`src/rtl/instr_encoder.sv`:
```
// -----------------------------------------------------------------------------
// instr_encoder
//
// Turns a stream of simple instruction requests (opcode selector plus register
// indices and an immediate) into RV32I machine words. It writes them
// sequentially into an instruction memory, starting at word 0 of each load
// session.
//
// Ports
//   clk        sole clock, rising edge
//   rst_n      synchronous active-low reset
//   start      opens a new session: count/err cleared, next write at word 0
//   in_valid   request valid
//   in_ready   request can be taken (session running, not full, no start)
//   in_op      0 add, 1 addi, 2 lbu, 3 sb, 4 lui, 5 bne, 6 bgeu, 7 jalr,
//              8 jal, 9..15 illegal
//   in_rd, in_rs1, in_rs2   register indices
//   in_imm     signed byte offset (lui: upper value in [31:12])
//   wr_en      one-cycle memory write strobe (registered)
//   wr_addr    word address for wr_data
//   wr_data    encoded instruction word
//   count      words written in this session (0..DEPTH)
//   full       count == DEPTH
//   err        sticky: illegal opcode (or bad immediate) seen this session
//
// Build option
//   IMM_RANGE_CHECK_EN  when defined, immediates that do not fit their format
//                       are treated like illegal opcodes. When undefined,
//                       immediates are silently truncated to their encodable
//                       bits.
// -----------------------------------------------------------------------------
module instr_encoder #(
  parameter int ADDR_WIDTH = 10
) (
  input  logic                  clk,
  input  logic                  rst_n,
  input  logic                  start,
  input  logic                  in_valid,
  output logic                  in_ready,
  input  logic [3:0]            in_op,
  input  logic [4:0]            in_rd,
  input  logic [4:0]            in_rs1,
  input  logic [4:0]            in_rs2,
  input  logic [31:0]           in_imm,
  output logic                  wr_en,
  output logic [ADDR_WIDTH-1:0] wr_addr,
  output logic [31:0]           wr_data,
  output logic [ADDR_WIDTH:0]   count,
  output logic                  full,
  output logic                  err
);

  // count value when every word of the memory has been written, and the
  // value one below it (the write that makes the memory full)
  localparam logic [ADDR_WIDTH:0] depth_cnt = {1'b1, {ADDR_WIDTH{1'b0}}};
  localparam logic [ADDR_WIDTH:0] last_cnt  = {1'b0, {ADDR_WIDTH{1'b1}}};
  localparam logic [ADDR_WIDTH:0] one_cnt   = {{ADDR_WIDTH{1'b0}}, 1'b1};

  // request selectors
  localparam logic [3:0] OP_ADD  = 4'd0;
  localparam logic [3:0] OP_ADDI = 4'd1;
  localparam logic [3:0] OP_LBU  = 4'd2;
  localparam logic [3:0] OP_SB   = 4'd3;
  localparam logic [3:0] OP_LUI  = 4'd4;
  localparam logic [3:0] OP_BNE  = 4'd5;
  localparam logic [3:0] OP_BGEU = 4'd6;
  localparam logic [3:0] OP_JALR = 4'd7;
  localparam logic [3:0] OP_JAL  = 4'd8;

  // RV32I major opcodes
  localparam logic [6:0] OPC_OP     = 7'b0110011;
  localparam logic [6:0] OPC_OPIMM  = 7'b0010011;
  localparam logic [6:0] OPC_LOAD   = 7'b0000011;
  localparam logic [6:0] OPC_STORE  = 7'b0100011;
  localparam logic [6:0] OPC_LUI    = 7'b0110111;
  localparam logic [6:0] OPC_BRANCH = 7'b1100011;
  localparam logic [6:0] OPC_JALR   = 7'b1100111;
  localparam logic [6:0] OPC_JAL    = 7'b1101111;

  typedef enum logic [1:0] {
    IDLE = 2'd0,
    RUN  = 2'd1,
    FULL = 2'd2
  } state_t;

  state_t state_reg;
  state_t state_next;

  // ---------------------------------------------------------------------------
  // Instruction format builders
  // ---------------------------------------------------------------------------
  function automatic logic [31:0] enc_r(
    input logic [6:0] funct7,
    input logic [4:0] rs2,
    input logic [4:0] rs1,
    input logic [2:0] funct3,
    input logic [4:0] rd,
    input logic [6:0] opc
  );
    return {funct7, rs2, rs1, funct3, rd, opc};
  endfunction

  function automatic logic [31:0] enc_i(
    input logic [11:0] imm,
    input logic [4:0]  rs1,
    input logic [2:0]  funct3,
    input logic [4:0]  rd,
    input logic [6:0]  opc
  );
    return {imm, rs1, funct3, rd, opc};
  endfunction

  function automatic logic [31:0] enc_s(
    input logic [11:0] imm,
    input logic [4:0]  rs2,
    input logic [4:0]  rs1,
    input logic [2:0]  funct3,
    input logic [6:0]  opc
  );
    return {imm[11:5], rs2, rs1, funct3, imm[4:0], opc};
  endfunction

  // branch offsets are always even; bit 0 is not part of the encoding
  function automatic logic [31:0] enc_b(
    input logic [12:1] imm,
    input logic [4:0]  rs2,
    input logic [4:0]  rs1,
    input logic [2:0]  funct3,
    input logic [6:0]  opc
  );
    return {imm[12], imm[10:5], rs2, rs1, funct3, imm[4:1], imm[11], opc};
  endfunction

  function automatic logic [31:0] enc_u(
    input logic [31:12] imm,
    input logic [4:0]   rd,
    input logic [6:0]   opc
  );
    return {imm, rd, opc};
  endfunction

  function automatic logic [31:0] enc_j(
    input logic [20:1] imm,
    input logic [4:0]  rd,
    input logic [6:0]  opc
  );
    return {imm[20], imm[10:1], imm[11], imm[19:12], rd, opc};
  endfunction

  // ---------------------------------------------------------------------------
  // Immediate range qualification
  // ---------------------------------------------------------------------------
  logic fit_i;   // I/S: -2048..2047
  logic fit_b;   // B:   -4096..4094, even
  logic fit_j;   // J:   -1048576..1048574, even
  logic fit_u;   // U:   low 12 bits must be zero

`ifdef IMM_RANGE_CHECK_EN
  // A value fits an N-bit signed field when every bit above the field's
  // sign bit is a copy of it, i.e. the upper slice is all zeros or all ones.
  assign fit_i = (&in_imm[31:11]) | ~(|in_imm[31:11]);
  assign fit_b = ((&in_imm[31:12]) | ~(|in_imm[31:12])) & ~in_imm[0];
  assign fit_j = ((&in_imm[31:20]) | ~(|in_imm[31:20])) & ~in_imm[0];
  assign fit_u = ~(|in_imm[11:0]);
`else
  assign fit_i = 1'b1;
  assign fit_b = 1'b1;
  assign fit_j = 1'b1;
  assign fit_u = 1'b1;
`endif

  // ---------------------------------------------------------------------------
  // Combinational encode of the presented request
  // ---------------------------------------------------------------------------
  logic [31:0] enc_word;
  logic        op_legal;
  logic        imm_ok;

  always_comb begin
    enc_word = '0;
    op_legal = 1'b1;
    imm_ok   = 1'b1;
    case (in_op)
      OP_ADD: begin
        enc_word = enc_r(7'b0000000, in_rs2, in_rs1, 3'b000, in_rd, OPC_OP);
      end
      OP_ADDI: begin
        enc_word = enc_i(in_imm[11:0], in_rs1, 3'b000, in_rd, OPC_OPIMM);
        imm_ok   = fit_i;
      end
      OP_LBU: begin
        enc_word = enc_i(in_imm[11:0], in_rs1, 3'b100, in_rd, OPC_LOAD);
        imm_ok   = fit_i;
      end
      OP_SB: begin
        enc_word = enc_s(in_imm[11:0], in_rs2, in_rs1, 3'b000, OPC_STORE);
        imm_ok   = fit_i;
      end
      OP_LUI: begin
        enc_word = enc_u(in_imm[31:12], in_rd, OPC_LUI);
        imm_ok   = fit_u;
      end
      OP_BNE: begin
        enc_word = enc_b(in_imm[12:1], in_rs2, in_rs1, 3'b001, OPC_BRANCH);
        imm_ok   = fit_b;
      end
      OP_BGEU: begin
        enc_word = enc_b(in_imm[12:1], in_rs2, in_rs1, 3'b111, OPC_BRANCH);
        imm_ok   = fit_b;
      end
      OP_JALR: begin
        enc_word = enc_i(in_imm[11:0], in_rs1, 3'b000, in_rd, OPC_JALR);
        imm_ok   = fit_i;
      end
      OP_JAL: begin
        enc_word = enc_j(in_imm[20:1], in_rd, OPC_JAL);
        imm_ok   = fit_j;
      end
      default: begin
        op_legal = 1'b0;
      end
    endcase
  end

  // ---------------------------------------------------------------------------
  // Handshake
  // ---------------------------------------------------------------------------
  logic accept;
  logic write_fire;
  logic bad_req;

  // start takes priority over any request presented in the same cycle
  assign in_ready   = (state_reg == RUN) && !start;
  assign accept     = in_valid && in_ready;
  assign write_fire = accept && op_legal && imm_ok;
  // bad requests are consumed (handshake completes) but leave no trace in memory
  assign bad_req    = accept && !(op_legal && imm_ok);

  // ---------------------------------------------------------------------------
  // Session state machine
  // ---------------------------------------------------------------------------
  always_ff @(posedge clk) begin
    if (!rst_n) begin
      state_reg <= IDLE;
    end else begin
      state_reg <= state_next;
    end
  end

  always_comb begin
    state_next = state_reg;
    case (state_reg)
      IDLE: begin
        state_next = IDLE;
      end
      RUN: begin
        // the write that takes count to DEPTH closes the session
        if (write_fire && (count == last_cnt)) begin
          state_next = FULL;
        end
      end
      FULL: begin
        state_next = FULL;
      end
      default: begin
        state_next = IDLE;
      end
    endcase
    if (start) begin
      state_next = RUN;
    end
  end

  // ---------------------------------------------------------------------------
  // Registered write port, word counter and sticky error
  // ---------------------------------------------------------------------------
  always_ff @(posedge clk) begin
    if (!rst_n) begin
      wr_en   <= 1'b0;
      wr_addr <= '0;
      wr_data <= '0;
      count   <= '0;
      err     <= 1'b0;
    end else begin
      wr_en <= write_fire;
      if (start) begin
        count <= '0;
        err   <= 1'b0;
      end else begin
        if (write_fire) begin
          wr_addr <= count[ADDR_WIDTH-1:0];
          wr_data <= enc_word;
          count   <= count + one_cnt;
        end
        if (bad_req) begin
          err <= 1'b1;
        end
      end
    end
  end

  assign full = (count == depth_cnt);

endmodule

```
`config.mk`:
```
export PLATFORM = asap7
export DESIGN_NAME = instr_encoder
export DESIGN_NICKNAME = d
export VERILOG_FILES = /design/src/rtl/instr_encoder.sv
export SDC_FILE = /design/constraint.sdc
export NUM_CORES = 1
export LEC_CHECK = 0
export BUFFER_PORTS_ARGS = -buffer_cell BUFx2_ASAP7_75t_R
export CAP_MARGIN = 20
export CORE_UTILIZATION = 35
export CORNER = TC
export DETAILED_ROUTE_END_ITERATION = 10
export GPL_ROUTABILITY_DRIVEN = 0
export SLEW_MARGIN = 20
export SYNTH_ARGS = -nofsm -noshare
export SYNTH_HDL_FRONTEND = slang
export SYNTH_SLANG_ARGS = --single-unit
```
`constraint.sdc`:
```
# times in ps, capacitances in fF
create_clock -name clk -period 930 [get_ports clk]
set_input_delay 232.5 -clock clk [delete_from_list [all_inputs] [get_ports clk]]
set_output_delay 232.5 -clock clk [all_outputs]
set_load 2 [all_outputs]
```
`asap7_excerpts/config.mk`:
```
# From asap7/config.mk (excerpt)
# A value set with ?= is a default, which the design's own settings replace.
export DONT_USE_CELLS          = *x1p*_ASAP7* *xp*_ASAP7*
export DONT_USE_CELLS          += SDF* ICG*
export IO_PLACER_H             ?= M4
export IO_PLACER_V             ?= M5
export MIN_ROUTING_LAYER       ?= M2
export MIN_CLK_ROUTING_LAYER   ?= M4
export MAX_ROUTING_LAYER       ?= M7
```
`asap7_excerpts/tech.lef`:
```
# From asap7/lef/asap7_tech_1x_201209.lef (excerpt)
LAYER M2
  TYPE ROUTING ;
  DIRECTION HORIZONTAL ;
  WIDTH 0.018 ;
  PITCH 0.045 0.036 ;
END M2
LAYER M3
  TYPE ROUTING ;
  DIRECTION VERTICAL ;
  PITCH 0.036 ;
  WIDTH 0.018 ;
END M3
LAYER M4
  TYPE ROUTING ;
  DIRECTION HORIZONTAL ;
  PITCH 0.048 ;
  WIDTH 0.024 ;
END M4
LAYER M5
  TYPE ROUTING ;
  DIRECTION VERTICAL ;
  PITCH 0.048 ;
  WIDTH 0.024 ;
END M5
LAYER M6
  TYPE ROUTING ;
  DIRECTION HORIZONTAL ;
  PITCH 0.064 ;
  WIDTH 0.032 ;
END M6
LAYER M7
  TYPE ROUTING ;
  DIRECTION VERTICAL ;
  PITCH 0.064 ;
  WIDTH 0.032 ;
  TYPE ROUTING ;
  DIRECTION VERTICAL ;
END M7
# From asap7/lef/asap7sc7p5t_28_R_1x_220121a.lef (excerpt)
SITE asap7sc7p5t
  CLASS CORE ;
  SIZE 0.054 BY 0.270 ;
END asap7sc7p5t
```
`asap7_excerpts/setRC.tcl`:
```
# From asap7/setRC.tcl (excerpt)
# Resistance in kohm and capacitance in fF, per um of wire. Final timing uses extracted values instead.
set_layer_rc -layer M2 -resistance 4.62311E-02 -capacitance 1.84542E-01
set_layer_rc -layer M3 -resistance 3.63251E-02 -capacitance 1.53955E-01
set_layer_rc -layer M4 -resistance 2.03083E-02 -capacitance 1.89434E-01
set_layer_rc -layer M5 -resistance 1.93005E-02 -capacitance 1.71593E-01
set_layer_rc -layer M6 -resistance 1.18619E-02 -capacitance 1.76146E-01
set_layer_rc -layer M7 -resistance 1.25311E-02 -capacitance 1.47030E-01
set_wire_rc -signal -resistance 3.23151E-02 -capacitance 1.73323E-01
set_wire_rc -clock -resistance 5.13971E-02 -capacitance 1.44549E-01
```
`asap7_excerpts/cells.lib`:
```
/* An excerpt, not the whole library; the values are those that the flow read. Cells: for some kinds
   of gate, the type with the most total area after synthesis of run 1. It also covers part of the
   worst setup path after layout of run 1. Delay tables are given for some arcs of that path.
   Further tables are examples, with their first few index points only. Units and nominal
   conditions, the same in each file, are given once. Other cells, attributes and tables are
   omitted. */
/* asap7/lib/NLDM/asap7sc7p5t_AO_RVT_TT_nldm_211120.lib.gz */
library (asap7sc7p5t_AO_RVT_TT_nldm_211120) {
  delay_model : table_lookup;
  capacitive_load_unit (1,ff);
  leakage_power_unit : "1pW";
  time_unit : "1ps";
  voltage_unit : "1V";
  nom_temperature : 25;
  nom_voltage : 0.7;
  operating_conditions (PVT_0P7V_25C) {
    process : 1;
    temperature : 25;
    voltage : 0.7;
  }
  cell (AO221x1_ASAP7_75t_R) {
    area : 0.1458;
    leakage_power () {
      value : 116.07;
    }
    pin (Y) {
      direction : output;
      function : "(A1 * A2) + (B1 * B2) + (C)";
    }
    pin (A1) {
      direction : input;
      capacitance : 0.47191;
    }
    pin (A2) {
      direction : input;
      capacitance : 0.437606;
    }
    pin (B1) {
      direction : input;
      capacitance : 0.517836;
    }
    pin (B2) {
      direction : input;
      capacitance : 0.484954;
    }
    pin (C) {
      direction : input;
      capacitance : 0.481658;
    }
  }
}
/* asap7/lib/NLDM/asap7sc7p5t_INVBUF_RVT_TT_nldm_220122.lib.gz */
library (asap7sc7p5t_INVBUF_RVT_TT_nldm_211120) {
  lu_table_template (delay_template_7x7_x1) {
    variable_1 : input_net_transition;
    variable_2 : total_output_net_capacitance;
  }
  cell (BUFx2_ASAP7_75t_R) {
    area : 0.0729;
    pin (Y) {
      direction : output;
      function : "A";
      timing () {
        related_pin : "A";
        timing_sense : positive_unate;
        timing_type : combinational;
        cell_fall (delay_template_7x7_x1) {
          index_1 ("5, 10, 20, 40, 80, 160, 320");
          index_2 ("1.44, 2.88, 5.76, 11.52, 23.04, 46.08, 92.16");
          values ( \
            "18.469, 21.5177, 26.7805, 36.4587, 55.2937, 92.8053, 167.651", \
            "20.1543, 23.2247, 28.4881, 38.1668, 57.0363, 94.5265, 169.396", \
            "23.8343, 26.8191, 32.0155, 41.7962, 60.6564, 98.2173, 173.081", \
            "30.2713, 33.4216, 38.7057, 48.4234, 67.1997, 104.667, 179.54", \
            "39.1506, 42.5447, 48.1008, 57.9234, 76.8625, 114.324, 189.127", \
            "51.4428, 55.2048, 61.1634, 71.2342, 90.1515, 127.804, 202.553", \
            "67.8243, 72.1925, 78.8022, 89.4095, 108.375, 145.638, 220.33" \
          );
        }
      }
    }
    pin (A) {
      direction : input;
      capacitance : 0.534279;
    }
  }
  cell (INVx1_ASAP7_75t_R) {
    area : 0.04374;
    leakage_power () {
      value : 51.1588;
    }
    pin (Y) {
      direction : output;
      function : "!A";
      timing () {
        related_pin : "A";
        timing_sense : negative_unate;
        timing_type : combinational;
        cell_rise (delay_template_7x7_x1) {
          index_1 ("5, 10, 20, 40, 80, 160, 320");
          index_2 ("0.72, 1.44, 2.88, 5.76, 11.52, 23.04, 46.08");
          values ( \
            "6.90715, 9.84125, 15.5755, 26.9756, 49.6911, 95.0852, 185.841", \
            "8.69936, 11.6159, 17.3129, 28.738, 51.4415, 96.774, 187.526", \
            "11.5932, 15.2686, 21.1646, 32.4575, 55.0418, 100.506, 191.151", \
            "15.6899, 20.6986, 28.2361, 39.9619, 62.513, 107.798, 198.791", \
            "21.0838, 28.1233, 38.7407, 54.3196, 77.9532, 123.03, 213.516", \
            "28.5652, 38.3047, 53.061, 74.7708, 106.1, 154.007, 243.749", \
            "38.8422, 52.0426, 72.259, 102.852, 146.785, 210.057, 305.864" \
          );
        }
      }
    }
    pin (A) {
      direction : input;
      capacitance : 0.619928;
    }
  }
}
/* asap7/lib/NLDM/asap7sc7p5t_OA_RVT_TT_nldm_211120.lib.gz */
library (asap7sc7p5t_OA_RVT_TT_nldm_211120) {
  cell (OA211x2_ASAP7_75t_R) {
    area : 0.11664;
    leakage_power () {
      value : 158.446;
    }
    pin (Y) {
      direction : output;
      function : "(A1 * B * C) + (A2 * B * C)";
    }
    pin (A1) {
      direction : input;
      capacitance : 0.488092;
    }
    pin (A2) {
      direction : input;
      capacitance : 0.516908;
    }
    pin (B) {
      direction : input;
      capacitance : 0.393812;
    }
    pin (C) {
      direction : input;
      capacitance : 0.404454;
    }
  }
}
/* asap7/lib/NLDM/asap7sc7p5t_SEQ_RVT_TT_nldm_220123.lib */
library (asap7sc7p5t_SEQ_RVT_TT_nldm_220123) {
  power_lut_template (passive_power_template_7x1) {
    variable_1 : input_transition_time;
  }
  cell (DFFHQNx1_ASAP7_75t_R) {
    area : 0.2916;
    leakage_power () {
      value : 229.737;
    }
    pin (QN) {
      direction : output;
      function : "IQN";
    }
    pin (CLK) {
      direction : input;
      capacitance : 0.474736;
      internal_power () {
        when : "(!D * !QN)";
        fall_power (passive_power_template_7x1) {
          index_1 ("5, 10, 20");
          values ( \
            "0.573837, 0.570405, 0.564506" \
          );
        }
      }
    }
    pin (D) {
      direction : input;
      capacitance : 0.558822;
    }
    ff (IQN,IQNN) {
      clocked_on : "CLK";
      next_state : "!D";
    }
  }
}
```
* Cells and area after synthesis of run 1, for the excerpt's cell types
** Cells by type
- DFFHQNx1 :: number 56, area 16.330 sq um
- OA211x2 :: number 33, area 3.849 sq um
- INVx1 :: number 62, area 2.712 sq um
- AO221x1 :: number 17, area 2.479 sq um
- BUFx2 :: number 22, area 1.604 sq um
- other types (25) :: number 167, area 16.738 sq um
- all cells :: number 357, area 43.711 sq um

* Cell delays on the worst setup path of the routed design of run 1
Extracted parasitics: loads include the wires, and delays are computed at the effective capacitance, not at the whole load.
** Launch
- Kind :: in2out
- Input arrival :: 232.5 ps
** Arc by arc
- BUFx2 :: timing arc A to Y, edges fall to fall, wire delay to the input 0.1 ps, input slew 0.2 ps, fanout 5, load 3.47 fF, cell delay 20.7 ps, arrival at the output 253.2 ps
- INVx1 :: timing arc A to Y, edges fall to rise, wire delay to the input 0.5 ps, input slew 17.0 ps, fanout 3, load 2.21 fF, cell delay 17.2 ps, arrival at the output 271.0 ps
- AND3x1 :: timing arc A to Y, edges rise to rise, wire delay to the input 0.1 ps, input slew 23.7 ps, fanout 3, load 2.39 fF, cell delay 34.8 ps, arrival at the output 305.9 ps
- BUFx2 :: timing arc A to Y, edges rise to rise, wire delay to the input 0.4 ps, input slew 27.7 ps, fanout 1, load 2.14 fF, cell delay 25.8 ps, arrival at the output 332.2 ps
** End of the path
- Arrival :: 332.3 ps
- Required time :: 697.5 ps
- Path slack :: 365.2 ps

==> results of run 1 <==
-- Yosys cell counts, drive strengths merged, types with 3 or more instances --
cell    instances  share of area
AND2           12          0.024
AND3           27          0.054
AND4            6          0.014
AO21           24          0.048
AO22            9          0.027
AO221          17          0.057
AO32            3         0.0080
BUF            28          0.053
DFFHQN         56           0.37
INV            62          0.062
NAND2          16          0.032
NOR2            3         0.0060
OA21           22          0.051
OA211          33          0.088
OAI21           5          0.013
OR2             5          0.010
OR3            12          0.024
OR5             3         0.0080
XNOR2           4          0.015
-- cells in the final DEF, fill, tap and decap left out, drive strengths merged, types with 6 or more instances in the layout --
master,Yosys,layout
NAND2,16,16
DFFHQN,56,56
AO21,24,24
OA211,33,33
OR3,12,12
AND3,27,27
AO22,9,9
OA21,22,22
AO221,17,17
AND2,12,12
INV,62,62
BUF,28,119
AND4,6,6
-- power by group through the flow --
| stage | Combinational, W | Clock, W | Sequential, W |
|---|---|---|---|
| final | 0.0000235 | 0.0000474 | 0.0000740 |
| after global routing | 0.0000248 | 0.0000500 | 0.0000740 |
| after CTS | 0.0000237 | 0.0000480 | 0.0000740 |
| after detailed placement | 0.0000236 | 0 | 0.0000771 |
| after global placement | 0.0000234 | 0 | 0.0000771 |
| after floorplan | 0.0000167 | 0 | 0.0000771 |
-- worst paths after layout --
check / depth (start not counted) / slack (ps) / to
worst max register to register: 6 / 552 / count[5]
worst max-delay path: 4 / 365 / in_ready
worst min register to register: 2 / 66 / wr_data[3]
worst min-delay path: 2 / 66 / wr_data[3]
-- area by class of cell --
| cell class | count | area, µm² | share of cell area |
|---|---|---|---|
| tap | 82 | 2.39 | 0.0450 |
| timing repair buffer | 112 | 8.18 | 0.154 |
| clock buffer | 7 | 1.15 | 0.0217 |
| sequential | 56 | 16.3 | 0.307 |
| inverter | 62 | 2.71 | 0.0510 |
| multi-input combinational | 211 | 22.4 | 0.421 |
-- worst max-delay path, cell delays in order --
cell	delay, ps
BUFx2	21
INVx1	17
AND3x1	35
BUFx2	26
-- metal layers --
layer	global-route usage	wire, µm
M3	0.134	466
M6	0	0
M7	0	0
M2	0.159	430
M5	0.0311	59
M4	0.0209	66
-- stage by stage --
| step | util | std cells | hold slack (ps) | total power, W | area, µm² |
|---|---|---|---|---|---|
| 3_5_place_dp | 0.422 | 523 | 67.3 | 0.000101 | 52.0 |
| 6_report | 0.431 | 530 | 66.4 | 0.000145 | 53.1 |
| 5_1_grt | 0.431 | 530 | 69.7 | 0.000149 | 53.1 |
| 2_1_floorplan | - | 357 | 63.8 | 0.0000938 | 43.7 |
| 3_3_place_gp | 0.422 | 523 | 66.8 | 0.000101 | 52.0 |
| 4_1_cts | 0.431 | 530 | 66.9 | 0.000146 | 53.1 |
-- cell families after synthesis --
kind of cell,count (synthesis)
buffers and inverters,90
and+or+nand+nor,87
DFF,56
AOI/OAI and AO/OA,116
xor gates and xnor gates,6
adders and majority gates,2
==> impl_metrics.ini, run 1 <==
[run_status]
status = finished, final reports clean

[clock_tree]
clk_pin_slew_ps = 31
clock_sinks = 56
cts_setup_buffers = 0
root_buffer = BUFx4
hold_buffers = 0
cts_made_buffers = 5
cts-htree-levels = 2
clk_latency_ps = 59
clk_path_buf_depth = 2
cts-resized-gates = 0
cts_tree = built

[drt]
vias = 3546
wl_um = 1020
final_antenna_net_count = 0
drt_iter0_markers = 116
first_pass_iters = 4
drc = 0
wire_per_inst_um = 1.93
avgViaCountPerCell = 6.69

[finish]
diodes = 0
nets = 503
area_growth_pct = 21.5
top_register = wr_data
largest_reg_flops = 31
reg.largest.list = wr_data x31, count x11, wr_addr x10
drive_above_1_share = 0.442
fillers = 641

[floorplan]
num_rows = 41
coreArea_um2 = 123
die_area_um2 = 174
num_io_pins = 112
die_width_um = 13.2
initial_core_util = 0.355
die_h_um = 13.2

[logic_synthesis]
ys_types = 30
synth-seq-cells = 56
synth_compound_area_frac = 0.304
syn_inst = 357
seq_area_frac_synth = 0.374
synth_nets = 412
synth_xor_area_frac = 0.0227
async_reset_ff_frac = 0
avgSynthCellArea_um2 = 0.122
synth_comb_area_leader = compound AO/OA/AOI/OAI gates
ys.flop_type = DFFHQNx1
ys_warn_count = 1
synth_simple_gate_area_share = 0.179
synth_fa_ha_area_frac = 0.00600
synthesis.area_um2 = 43.7

[grt]
grt_usage = 0.0703
overflow = 0
grt_pass1_vias = 3391
grt_pass1_wl_um = 1610
grt_max_degree = 46

[power]
vdd_ir_drop_max_mv = 1.69
clock_power_share = 0.327
p_seq_frac = 0.510
p_int_w = 0.000110
switching_share = 0.241
p_leak_nw = 50.1
p_comb_frac = 0.162
power_density_nw_per_um2 = 2730
p_sw_w = 0.0000350

[timing]
max_freq_mhz = 1770
layout_min_cycle_time_ps = 565
slew_headroom = 0.371
worstMarginPinSlew_ps = 201
setup_viol = 0
hold_violations = 0
finalCritPeriodShare = 0.607
fin_tns_setup_ps = 0
rsz0062_at_grt = no
slew_viol_final = 0
fin_skew_ps = 3.78
setup_slack_ps = 365

[placed_design]
place_hpwl_um = 778
dp_worst_setup_slack_ps = 311
port_buffers = 111

[critical_path]
worstPathArrival_ps = 332
r2r_start = state_reg[1]
required_ps = 698
end_kind = primary output
cp_max_fo = 5
criticalPathCategory = in2out
critPathLaunchType = input pin
startpoint = start

[min_path]
holdCritPathClass = reg2reg
holdCritStartpoint = wr_data[3]

[job]
cap_violations = 0
Power figures use the tool's default switching activity.
==> run 2: changes to the inputs <==
Clock period 930 ps to 490 ps, I/O delays scaled along.
==> impl_metrics.ini, run 2 (synthesized netlist as in run 1, its figures left out) <==
[finish]
area_growth_pct = 22.2
mostFrequentLayoutCells = 112 x BUFx2, 62 x INVx1, 56 x DFFHQNx1
diodes = 0
fillers = 656
drive_above_1_share = 0.451
largest_reg_flops = 31
reg.largest.list = wr_data x31, count x11, wr_addr x10
nets = 510
top_register = wr_data
final_common_cell = BUFx2

[run_status]
status = finished, final reports clean

[timing]
fin_hold_ws_ps = 65.6
finalCritPeriodShare = 0.763
setup_viol = 0
fin_skew_ps = 3.71
layout_min_cycle_time_ps = 374
slew_viol_final = 0
fin_tns_setup_ps = 0
worstMarginPinSlew_ps = 143
slew_headroom = 0.552
hold_violations = 0
max_freq_mhz = 2680
rsz0062_at_grt = no

[critical_path]
criticalPathCategory = reg2out
ff2ff_path_depth = 6
required_ps = 368
rrSetupSlack_ps = 183
cp_max_fo = 4
r2r_start = state_reg[1]
startpoint = count[10]
worstReg2RegEnd = wr_data[29]
worstSetupEndpoint = full
critPathLaunchType = flop
worstPathArrival_ps = 251
end_kind = primary output

[clock_tree]
hold_buffers = 0
clock_sinks = 56
cts-resized-gates = 0
root_buffer = BUFx4
cts_setup_buffers = 0
cts_tree = built
clk_latency_ps = 59
cts-htree-levels = 2
clk_pin_slew_ps = 30
clk_path_buf_depth = 2
cts_made_buffers = 5

[job]
cap_violations = 0

[floorplan]
initial_core_util = 0.355
num_io_pins = 112
die_width_um = 13.2
num_rows = 41
die_h_um = 13.2
coreArea_um2 = 123
die_area_um2 = 174

[grt]
grt_usage = 0.0708
grt_max_degree = 46
grt_pass1_vias = 3357
overflow = 0
grt_pass1_wl_um = 1620

[min_path]
holdCritPathClass = reg2reg
min_path_cells = 2

[power]
p_comb_frac = 0.177
switching_share = 0.254
p_int_w = 0.000191
vdd_ir_drop_max_mv = 2.52
p_seq_frac = 0.548
p_leak_nw = 50.9
p_sw_w = 0.0000652
clock_power_share = 0.275
power_density_nw_per_um2 = 4790

[placed_design]
port_buffers = 111
place_hpwl_um = 804

[drt]
vias = 3586
wire_per_inst_um = 1.92
wl_um = 1030
final_antenna_net_count = 0
first_pass_iters = 4
drt_iter0_markers = 123
avgViaCountPerCell = 6.68
drc = 0
run 2: cell count changes in the layout (fill, tap and decap cells not counted), sizes merged:
| cell | change |
|---|---|
| BUF | +7 |
run 2: power groups by stage:
stage          logic (W)  clock network [W]  registers [W]
5_1_grt        0.0000479          0.0000748       0.000141
4_1_cts        0.0000456          0.0000712       0.000140
3_5_place_dp   0.0000455                  0       0.000146
6_report       0.0000454          0.0000704       0.000140
2_1_floorplan  0.0000317                  0       0.000146
3_3_place_gp   0.0000453                  0       0.000146
run 2: worst max-delay path: stages (launching register included):
cell and delay (ps):
DFFHQNx1 65, INVx1 27, AND4x1 34, AND5x1 42, BUFx2 23
run 2: routing by layer:
metal  up-vias  GRT usage  wire length [µm]
M1        1440          -                 -
M5           0     0.0318                61
M3         208      0.130               462
M6           0          0                 0
M4          68     0.0198                71
M2        1870      0.167               438
M7           -          0                 0
run 2: worst min-delay path by stage:
stage,end,from,slack [ps]
finish,wr_data[3],wr_data[3],66
global placement,wr_data[3],wr_data[3],66
detailed placement,wr_data[3],wr_data[3],66
floorplan,wr_data[3],wr_data[3],64
global route,wr_data[3],wr_data[3],69
CTS,wr_data[3],wr_data[3],66
run 2: final cells by class:
cell class,count,area [µm²],area share
Multi-Input combinational cell,211,22.4,0.419
Tap cell,82,2.39,0.0447
Sequential cell,56,16.3,0.306
Clock buffer,7,0.787,0.0147
Timing Repair Buffer,119,8.85,0.166
Inverter,62,2.71,0.0508
run 2: stage by stage:
step,instance area [µm²],util,total power (W),worst slack [ps],instances
after floorplan,43.7,-,0.000178,140,357
after global placement,52.6,0.428,0.000192,66.1,530
after detailed placement,52.6,0.428,0.000192,62.5,530
after CTS,53.4,0.434,0.000257,115,537
after global routing,53.4,0.434,0.000263,107,537
final,53.4,0.434,0.000256,116,537
